**src/rtl/vec_pkg.sv**
```systemverilog
// Shared definitions for the vector coprocessor operand path: loader state
// encoding and the default word width / vector length used by the RX control
// FSM, this loader and the coprocessor core.
package vec_pkg;

  localparam int DATA_W_DFLT  = 10;
  localparam int VEC_LEN_DFLT = 1024;

  typedef enum logic [1:0] {
    LOAD_A = 2'd0,
    LOAD_B = 2'd1,
    FULL   = 2'd2
  } loader_state_t;

endpackage

```
**src/rtl/vec_mem_loader_elem_counter.sv**
```systemverilog
// Element index counter with explicit wrap at VEC_LEN-1, so non power-of-two
// vector lengths wrap correctly. Also used by the coprocessor read side.
module elem_counter #(
  parameter int VEC_LEN = 1024,
  parameter int ADDR_W  = $clog2(VEC_LEN)
) (
  input  logic              clk,
  input  logic              rst,
  input  logic              clr,
  input  logic              inc,
  output logic [ADDR_W-1:0] cnt,
  output logic              tc
);

  localparam logic [ADDR_W-1:0] LAST = ADDR_W'(VEC_LEN - 1);

  assign tc = (cnt == LAST);

  // Count accepted elements, wrapping to zero after the last one.
  always_ff @(posedge clk) begin
    if (rst || clr) begin
      cnt <= '0;
    end else if (inc) begin
      cnt <= tc ? '0 : cnt + ADDR_W'(1);
    end
  end

endmodule

```
**src/rtl/vec_mem_loader.sv**
```systemverilog
// Steers the received word stream into operand memory A, then B, and holds
// off further loading until the compute side acknowledges the pair.
//
//  state  | meaning
//  -------+-----------------------------------------------------------
//  LOAD_A | accepting words into vector memory A
//  LOAD_B | accepting words into vector memory B
//  FULL   | A and B loaded; words dropped (overrun) until consume_ack
module vec_mem_loader
  import vec_pkg::*;
#(
  parameter int DATA_W  = DATA_W_DFLT,
  parameter int VEC_LEN = VEC_LEN_DFLT,
  parameter int ADDR_W  = $clog2(VEC_LEN)
) (
  input  logic              clk,
  input  logic              rst,
  input  logic              wr_en_in,
  input  logic [DATA_W-1:0] wr_data_in,
  input  logic              clear_in,
  input  logic              consume_ack,
  output logic              mem_a_we,
  output logic              mem_b_we,
  output logic [ADDR_W-1:0] mem_addr,
  output logic [DATA_W-1:0] mem_wdata,
  output logic              vectors_ready,
  output logic              busy,
  output logic              overrun
);

  loader_state_t     state;
  logic [ADDR_W-1:0] elem_cnt;
  logic              elem_tc;
  logic              accept;

  // A word is taken whenever we are still filling A or B.
  assign accept = wr_en_in && (state != FULL);

  elem_counter #(
    .VEC_LEN (VEC_LEN),
    .ADDR_W  (ADDR_W)
  ) u_elem_counter (
    .clk (clk),
    .rst (rst),
    .clr (clear_in),
    .inc (accept),
    .cnt (elem_cnt),
    .tc  (elem_tc)
  );

  // Partial progress exists once the counter has moved, or at any point in B.
  assign busy = (elem_cnt != '0) || (state == LOAD_B);

  // Load sequencing with registered memory-side and status outputs.
  always_ff @(posedge clk) begin
    if (rst) begin
      state         <= LOAD_A;
      mem_a_we      <= 1'b0;
      mem_b_we      <= 1'b0;
      mem_addr      <= '0;
      mem_wdata     <= '0;
      vectors_ready <= 1'b0;
      overrun       <= 1'b0;
    end else if (clear_in) begin
      // Memory contents and the last written data are deliberately kept.
      state         <= LOAD_A;
      mem_a_we      <= 1'b0;
      mem_b_we      <= 1'b0;
      mem_addr      <= '0;
      vectors_ready <= 1'b0;
      overrun       <= 1'b0;
    end else begin
      mem_a_we <= 1'b0;
      mem_b_we <= 1'b0;
      case (state)
        LOAD_A: begin
          if (wr_en_in) begin
            mem_a_we  <= 1'b1;
            mem_addr  <= elem_cnt;
            mem_wdata <= wr_data_in;
            if (elem_tc) state <= LOAD_B;
          end
        end
        LOAD_B: begin
          if (wr_en_in) begin
            mem_b_we  <= 1'b1;
            mem_addr  <= elem_cnt;
            mem_wdata <= wr_data_in;
            if (elem_tc) begin
              state         <= FULL;
              vectors_ready <= 1'b1;
            end
          end
        end
        FULL: begin
          if (wr_en_in) overrun <= 1'b1;
          if (consume_ack) begin
            state         <= LOAD_A;
            vectors_ready <= 1'b0;
          end
        end
        default: begin
          state         <= LOAD_A;
          vectors_ready <= 1'b0;
        end
      endcase
    end
  end

endmodule

```
**config.mk**
```make
export PLATFORM = ihp-sg13g2
export DESIGN_NAME = vec_mem_loader
export DESIGN_NICKNAME = d
export VERILOG_FILES = /design/src/rtl/vec_pkg.sv /design/src/rtl/vec_mem_loader_elem_counter.sv /design/src/rtl/vec_mem_loader.sv
export SDC_FILE = /design/constraint.sdc
export NUM_CORES = 1
export LEC_CHECK = 0
export ABC_AREA = 1
export BUFFER_PORTS_ARGS = -buffer_cell sg13g2_buf_4
export CAP_MARGIN = 20
export CORE_MARGIN = 20
export CORE_UTILIZATION = 30
export DETAILED_ROUTE_END_ITERATION = 7
export HOLD_SLACK_MARGIN = 0.03
export PLACE_DENSITY = 0.54
export SLEW_MARGIN = 20
export SYNTH_ARGS = -nofsm -noshare
export SYNTH_HDL_FRONTEND = slang
export SYNTH_SLANG_ARGS = --single-unit
```
**constraint.sdc**
```tcl
create_clock -name clk -period 1.2 [get_ports clk]
set_clock_uncertainty 0.15 [all_clocks]
set_input_delay 0.24 -clock clk [delete_from_list [all_inputs] [get_ports clk]]
set_output_delay 0.24 -clock clk [all_outputs]
set_load 0.02 [all_outputs]
```
==> results of run 1 <==
## logic make-up after synthesis
family / count (synthesis)
AOI/OAI and AO/OA: 46
buffers and inverters: 36
DFF: 36
other: 1
and+or+nand+nor: 60
## power breakdown
group	total (mW)	internal [mW]	switching [mW]
combinational	0.169	0.0791	0.0901
clock	0.563	0.284	0.278
sequential	1.68	1.66	0.0124
total	2.41	2.03	0.381
## registers in the layout, indices dropped and copies added (netlist names)
register,flops
mem_a_we,1
u_elem_counter.cnt,10
state,2
vectors_ready,1
mem_addr,10
overrun,1
mem_b_we,1
mem_wdata,10
## critical path, delay by kind of cell (launching register included)
| family | cells | cell delay (ns) |
|---|---|---|
| flip-flops | 1 | 0.21 |
| buffers and inverters | 1 | 0.11 |
| AND/OR/NAND/NOR | 2 | 0.28 |
## cell type report
class,instances,share of cell area
inverters,30,0.04189
tie cells,36,0.06349
clock buffers,9,0.03175
multi-input cells,106,0.2403
clock inverters,4,0.005291
repair buffers,61,0.1847
flip-flops and latches,36,0.4325
## per-stage QoR
| stage | setup TNS [ns] | worst slack [ns] |
|---|---|---|
| 3_3_place_gp | 0 | 0.03803 |
| 5_1_grt | -0.1065 | -0.1065 |
| 4_1_cts | -0.04331 | -0.04331 |
| 3_5_place_dp | 0 | 0.02408 |
| 6_report | -0.01651 | -0.01651 |
| 2_1_floorplan | 0 | 0.2307 |
## routing by layer
layer / GRT usage / up-vias / routed length, microns
Metal5: 0 / - / 0
Metal1: - / 776 / -
Metal2: 0.1010 / 554 / 2837
Metal4: 0 / 0 / 54
Metal3: 0.07070 / 9 / 2605
## cells in the final DEF, fill, tap and decap left out
cell type and count:
buf_4 50, tiehi 36, inv_1 31, dfrbpq_1 27
a21oi_1 24, o21ai_1 22, buf_1 17, nor2_1 16
nand2_1 10, dfrbpq_2 9, nor3_1 8, nand3_1 6
nand2_2 6, nor2_2 4, nor3_2 3, nor4_2 2
nand2b_1 2, inv_2 2, buf_2 2, inv_4 1
nand3b_1 1, and3_2 1, nor4_1 1, buf_8 1
## path summary, 6_finish.rpt
check                              from               endpoint  depth (start not counted)
setup / recovery  u_elem_counter.cnt[4]                   busy                          3
hold / removal            wr_data_in[6]           mem_wdata[6]                          3
setup reg to reg               state[1]  u_elem_counter.cnt[9]                          7
hold reg to reg            mem_wdata[4]           mem_wdata[4]                          2
## repair_timing
action,in CTS,in global routing
gates resized for setup,9,6
setup buffers,2,5
setup endpoints to repair,1,9
pin swaps,2,4
hold endpoints to repair,0,0
==> out/metrics.cfg, run 1 <==
[run_status]
status = finished, violations left
violations = setup timing

[yosys]
ys_seq_area_frac = 0.5985
synth_top_area_share = 0.5985
synth-seq-cells = 36
synth-xor-area-share = 0
synth.most_common_cell = dfrbpq_1
synthCells = 179
syn_avg_cell_area_sq_um = 16.46
synthSimpleGateAreaFrac = 0.1829
synth_compound_area_frac = 0.1416
yosysTopAreaCell = dfrbpq_1
synth_area_leaders = dfrbpq_1, a21oi_1, o21ai_1
netlist_area_sq_mm = 0.002947
yosysWarnings = 1
synth_mux_area_frac = 0
synth.top_cells.by_count = dfrbpq_1, inv_1, a21oi_1, o21ai_1, nor2_1
yosys_most_used_dff = dfrbpq_1
synth_comb_area_leader = simple AND/OR/NAND/NOR gates
ys_types = 20

[sta]
fin_crit_sh = 1.014
min_period_ns = 1.217
setup_violations = 1
holdWs_ns = 0.06633
hold_viol = 0
drv_fanout = 0
tightest_slew_ns = 0.1589
drv_slew = 0
rsz0062_at_grt = true
max_freq_mhz = 822.0
setup_ws_ns = -0.01651
relSlewSlack = 0.9366

[floorplanning]
tap_cells = 0
die_h_microns = 139.1
row_count = 25
die_w_microns = 139.1
initial_core_util = 0.3153
core_sq_mm = 0.009344
io-pin-count = 40
dieArea_sq_mm = 0.01935

[placed_design]
gp_congestion = 0.4998
io_buffers = 39
dpl_cell_area_sq_mm = 0.003848
post-place-cells = 262
hpwlAfterDp_mm = 4.360

[cts]
cts_inserted_buffers = 9
cts_htree_levels = 3
cts.clk_slew.worst_paths_ns = 0.04
cts_max_path_buffers = 2
hold_buffers = 0
root_buffer = buf_4
clock_latency_ns = 0.23
cts_sinks = 36
cts_tree = built

[job]
maxCapViolCount = 0

[cells_and_area]
utilization = 0.4404
num-fill-cells = 610
drive_above_1_share = 0.2872
layout.cells.non_filler = 282
syn2layout_area_growth_pct = 39.66
seq_area_sq_mm = 0.001780
antenna_cells = 0
multi_input_area_sq_um = 988.8
nets = 295
fin_area_sq_mm = 0.004115

[critical_path]
cp.required_ns = 0.81
critPathLaunchType = flop
path_max_fanout = 5
end_kind = output pin
r2r_setup_slack_ns = 0.10
crit_chain = nor4_2 > nand3_1 > buf_4
max_stage_delay_ns = 0.21
slowest_stage = dfrbpq_2
criticalPathCategory = reg -> out
arrival_ns = 0.83

[drt]
num_vias = 1339
via_per_inst = 4.748
wl_per_cell_microns = 19.50
wirelength_mm = 5.498
antenna_left = 0
drc = 0
drt_iter0_markers = 52
firstDrtPassIters = 4

[power_and_ir_drop]
finalPower_mw = 2.407
peakVddDrop_v = 0.01076
p_per_area_mw_per_mm2 = 584.9
leakagePower_nw = 339.0

[grt]
overflow = 0
track_usage = 0.04205
antenna_found_initial = 0
grt_pass1_vias = 1466
grt_max_degree = 9
grt_pass1_wl_mm = 8.812

[hold_path]
hold_class = in -> reg

Power figures use the tool's default switching activity.
==> run 2, diff against run 1 <==
- RECOVER_POWER: default -> 100
==> run 2 against run 1 <==
Against the previous run: the flow still finishes with violations (setup timing); combinational power is 12% lower; worst setup slack hardly changed; worst hold slack worse by 0.00057 ns; cell area is 4.9% lower; sequential share of layout area is 2.2 points higher; sequential cell count stayed put; global-route usage stayed put; via count is 0.37% lower; die area stayed put; critical path depth stayed put; clock power hardly changed; first-iteration DRC count is 17% higher; largest cell class unchanged.
==> out/metrics.cfg, run 2 (synthesized netlist as in run 1, its figures left out) <==
[run_status]
status = finished, violations left
violations = setup timing

[placed_design]
io_buffers = 39
gp_congestion = 0.4998
hpwlAfterDp_mm = 4.360
dpl_cell_area_sq_mm = 0.003848

[critical_path]
cp.required_ns = 0.81
slowest_stage = dfrbpq_2
end_kind = output pin
startpoint = u_elem_counter.cnt[5]
critPathLaunchType = flop
criticalPathCategory = reg -> out
timing.rr.start = state[1]
path_max_fanout = 2
critPathTopFamily = simple AND/OR/NAND/NOR gates
crit_buf_inv = 1
max_stage_delay_ns = 0.20
crit_chain = nor4_2 > nand3_1 > buf_4
arrival_ns = 0.83

[drt]
wl_per_cell_microns = 19.53
drt_iter0_markers = 61
via_per_inst = 4.730
firstDrtPassIters = 4
num_vias = 1334
wirelength_mm = 5.507
antenna_left = 0
drc = 0

[cts]
cts_htree_levels = 3
cts_inserted_buffers = 9
cts_max_path_buffers = 2
cts_tree = built
root_buffer = buf_4
cts.clk_slew.worst_paths_ns = 0.04
hold_buffers = 0
clock_latency_ns = 0.23
cts_sinks = 36

[sta]
holdWs_ns = 0.06575
min_period_ns = 1.216
tns_ns = -0.01635
hold_viol = 0
max_freq_mhz = 822.1
setup_violations = 1
relSlewSlack = 0.9366
drv_fanout = 0
drv_slew = 0
tightest_slew_ns = 0.1589
fin_crit_sh = 1.014
setup_ws_ns = -0.01635
rsz0062_at_grt = true

[job]
maxCapViolCount = 0

[power_and_ir_drop]
leakagePower_nw = 343.5
p_comb_frac = 0.062
power_frac_clock = 0.236
p_sw_uw = 378.5
power.internal_mw = 2.006
p_per_area_mw_per_mm2 = 609.4
peakVddDrop_v = 0.005021
seqPwrFrac = 0.701
netSwitchingFraction = 0.1587

[cells_and_area]
nets = 295
drive_above_1_share = 0.1809
layout_common_cells = buf_1, tiehi, inv_1
largestRegisters = mem_addr (10), mem_wdata (10), u_elem_counter.cnt (10)
syn2layout_area_growth_pct = 32.82
final_common_cell = buf_1
num-fill-cells = 634
antenna_cells = 0
fin_area_sq_mm = 0.003914

[grt]
antenna_found_initial = 0
grt_max_degree = 9
grt_pass1_vias = 1466
track_usage = 0.04205
grt_pass1_wl_mm = 8.812
overflow = 0

[floorplanning]
core_sq_mm = 0.009344
initial_core_util = 0.3153
die_w_microns = 139.1
io-pin-count = 40
tap_cells = 0
row_count = 25
dieArea_sq_mm = 0.01935
die_h_microns = 139.1

[hold_path]
hold_start = wr_data_in[6]
hold_class = in -> reg

run 2: cell types whose count changed in the layout (fill, tap and decap cells not counted):
cell and change:
nand2_1 +1, buf_1 +26, nand2_2 -1, buf_4 -26, dfrbpq_2 -1, dfrbpq_1 +1, nor2_1 +2, nor2_2 -2
run 2: through the flow:
step,setup slack (ns),instances,power (mW),utilization
4_1_cts,-0.04331,277,2.433,0.4324
2_1_floorplan,0.2307,214,1.767,-
6_report,-0.01635,282,2.385,0.4188
5_1_grt,-0.1065,282,2.473,0.4188
3_3_place_gp,0.03803,262,1.860,0.4118
3_5_place_dp,0.02408,262,1.861,0.4118
run 2: timing repair:
item | CTS | global route
endpoints found under the setup margin | 1 | 9
setup buffers | 2 | 5
gates resized for setup | 9 | 6
pin swaps | 2 | 4
run 2: final timing paths:
path	end	slack (ns)	cells after the start
max	busy	-0.02	3
min	mem_wdata[6]	0.07	3
max reg2reg	u_elem_counter.cnt[9]	0.05	7
min reg2reg	mem_wdata[4]	0.13	2
run 2: routing by layer:
metal	wire, microns	GRT usage	up-vias
Metal3	2592	0.07070	9
Metal4	55	0	0
Metal2	2859	0.1010	549
Metal1	-	-	776
Metal5	0	0	-
run 2: worst min-delay path, cell delays in order:
cell	delay (ns)
buf_4	0.06
o21ai_1	0.09
a21oi_1	0.03
run 2: final cells by class:
class,instances,area (sq um),share of cell area
flip-flops and latches,36,1778,0.4543
inverters,30,172.4,0.04404
clock inverters,4,21.77,0.005563
clock buffers,9,130.6,0.03338
multi-input cells,106,978.0,0.2499
tie cells,36,261.3,0.06676
repair buffers,61,571.5,0.1460
run 2: power by group through the flow:
stage,Combinational [mW],Sequential (mW),Clock (mW)
floorplan,0.0600,1.71,0
global placement,0.169,1.69,0
detailed placement,0.169,1.69,0
CTS,0.170,1.67,0.589
global route,0.168,1.67,0.632
finish,0.149,1.67,0.563
==> run 3, diff against run 2 <==
- SETUP_SLACK_MARGIN: default -> 0.05
==> run 3 against run 2 <==
Against the previous run: the flow still finishes with violations (setup timing); register-to-register slack lost 0.04 ns; worst setup slack gained 0.0034 ns; first-iteration DRC count grew 11%; clock power is essentially flat; power grew 0.11%; sequential share of layout area shrank 0.14 points; core utilization grew 0.17 points; die area is the same; critical endpoint unchanged.
==> out/metrics.cfg, run 3 (synthesized netlist as in run 1, its figures left out) <==
[run_status]
status = finished, violations left
violations = setup timing

[cells_and_area]
num-fill-cells = 632
layout_common_cells = buf_1, tiehi, inv_1
nets = 295
layout.cells.non_filler = 282
antenna_cells = 0
largestRegisters = mem_addr (10), mem_wdata (10), u_elem_counter.cnt (10)
seq_area_sq_mm = 0.001780
drive_above_1_share = 0.1950
multi_input_area_sq_um = 992.5
syn2layout_area_growth_pct = 33.37
final_common_cell = buf_1
fin_area_sq_mm = 0.003930

[sta]
max_freq_mhz = 824.5
drv_slew = 0
rsz0062_at_grt = true
tightest_slew_ns = 0.1610
min_period_ns = 1.213
setup_violations = 1
hold_viol = 0
setup_ws_ns = -0.01291
relSlewSlack = 0.9358
drv_fanout = 0
fin_crit_sh = 1.011
tns_ns = -0.01291

[grt]
antenna_found_initial = 0
overflow = 0
grt_pass1_vias = 1467
track_usage = 0.04210
grt_max_degree = 9
grt_pass1_wl_mm = 8.827

[floorplanning]
tap_cells = 0
die_w_microns = 139.1
dieArea_sq_mm = 0.01935
io-pin-count = 40
initial_core_util = 0.3153
die_h_microns = 139.1
row_count = 25
core_sq_mm = 0.009344

[placed_design]
io_buffers = 39
hpwlAfterDp_mm = 4.360
post-place-cells = 262
dpl_cell_area_sq_mm = 0.003848
gp_congestion = 0.4998

[critical_path]
arrival_ns = 0.82
critPathLaunchType = flop
startpoint = u_elem_counter.cnt[4]
path_max_fanout = 5
timing.rr.start = state[1]
criticalPathCategory = reg -> out
cp.required_ns = 0.81
end_kind = output pin

[drt]
num_vias = 1359
antenna_left = 0
wl_metal4_microns = 21
wirelength_metal2_mm = 2.952
firstDrtPassIters = 4
via_per_inst = 4.819
drt_iter0_markers = 68
wirelength_mm = 5.629
wl_per_cell_microns = 19.96
wl_metal3_mm = 2.655
drc = 0

[hold_path]
hold_start = wr_en_in
hold_class = in -> reg

[cts]
cts_inserted_buffers = 9
clock_latency_ns = 0.23
cts_htree_levels = 3
cts.clk_slew.worst_paths_ns = 0.04
cts_tree = built
cts_sinks = 36
cts_max_path_buffers = 2
root_buffer = buf_4

[power_and_ir_drop]
p_per_area_mw_per_mm2 = 607.5
leakagePower_nw = 342.6
peakVddDrop_v = 0.005025

[job]
maxCapViolCount = 0

run 3: layer usage:
layer | global-route usage | share of wire
Metal2 | 0.1010 | 0.52
Metal3 | 0.07088 | 0.47
Metal4 | 0 | 0.0037
Metal5 | 0 | 0
run 3: layout make-up:
type                    instances  share of cell area
flip-flops and latches         36              0.4529
multi-input cells             106              0.2525
repair buffers                 61              0.1454
tie cells                      36             0.06648
inverters                      30             0.04386
clock buffers                   9             0.03324
clock inverters                 4            0.005540
run 3: path summary, 6_finish.rpt:
kind | end | slack, ns | depth (start not counted)
max | busy | -0.01 | 3
min | overrun | 0.06 | 3
max reg2reg | u_elem_counter.cnt[9] | 0.01 | 7
min reg2reg | mem_wdata[4] | 0.13 | 2
run 3: per-stage QoR:
| step | utilization | hold WS [ns] | power (mW) | setup WS, ns |
|---|---|---|---|---|
| 5_1_grt | 0.4206 | 0.05427 | 2.475 | -0.1057 |
| 6_report | 0.4206 | 0.06306 | 2.388 | -0.01291 |
| 2_1_floorplan | - | 0.1363 | 1.767 | 0.2307 |
| 4_1_cts | 0.4326 | 0.05635 | 2.433 | -0.04331 |
| 3_5_place_dp | 0.4118 | 0.1299 | 1.861 | 0.02408 |
| 3_3_place_gp | 0.4118 | 0.1293 | 1.860 | 0.03803 |
run 3: worst max-delay path, stage by stage (launching register included):
cell	delay (ns)
dfrbpq_2	0.21
nor4_2	0.14
nand3_1	0.13
buf_4	0.11
run 3: where the power goes:
group	switching, mW	internal [mW]
Sequential	0.0105	1.66
Combinational	0.0900	0.0596
Clock	0.280	0.284
Total	0.381	2.01
run 3: timing repair:
| action | 4_1_cts | 5_1_grt |
|---|---|---|
| setup endpoints to repair | 1 | 19 |
| pin swaps | 2 | 5 |
| hold buffers | 0 | 0 |
| setup buffers | 2 | 5 |
| resized for setup | 10 | 12 |
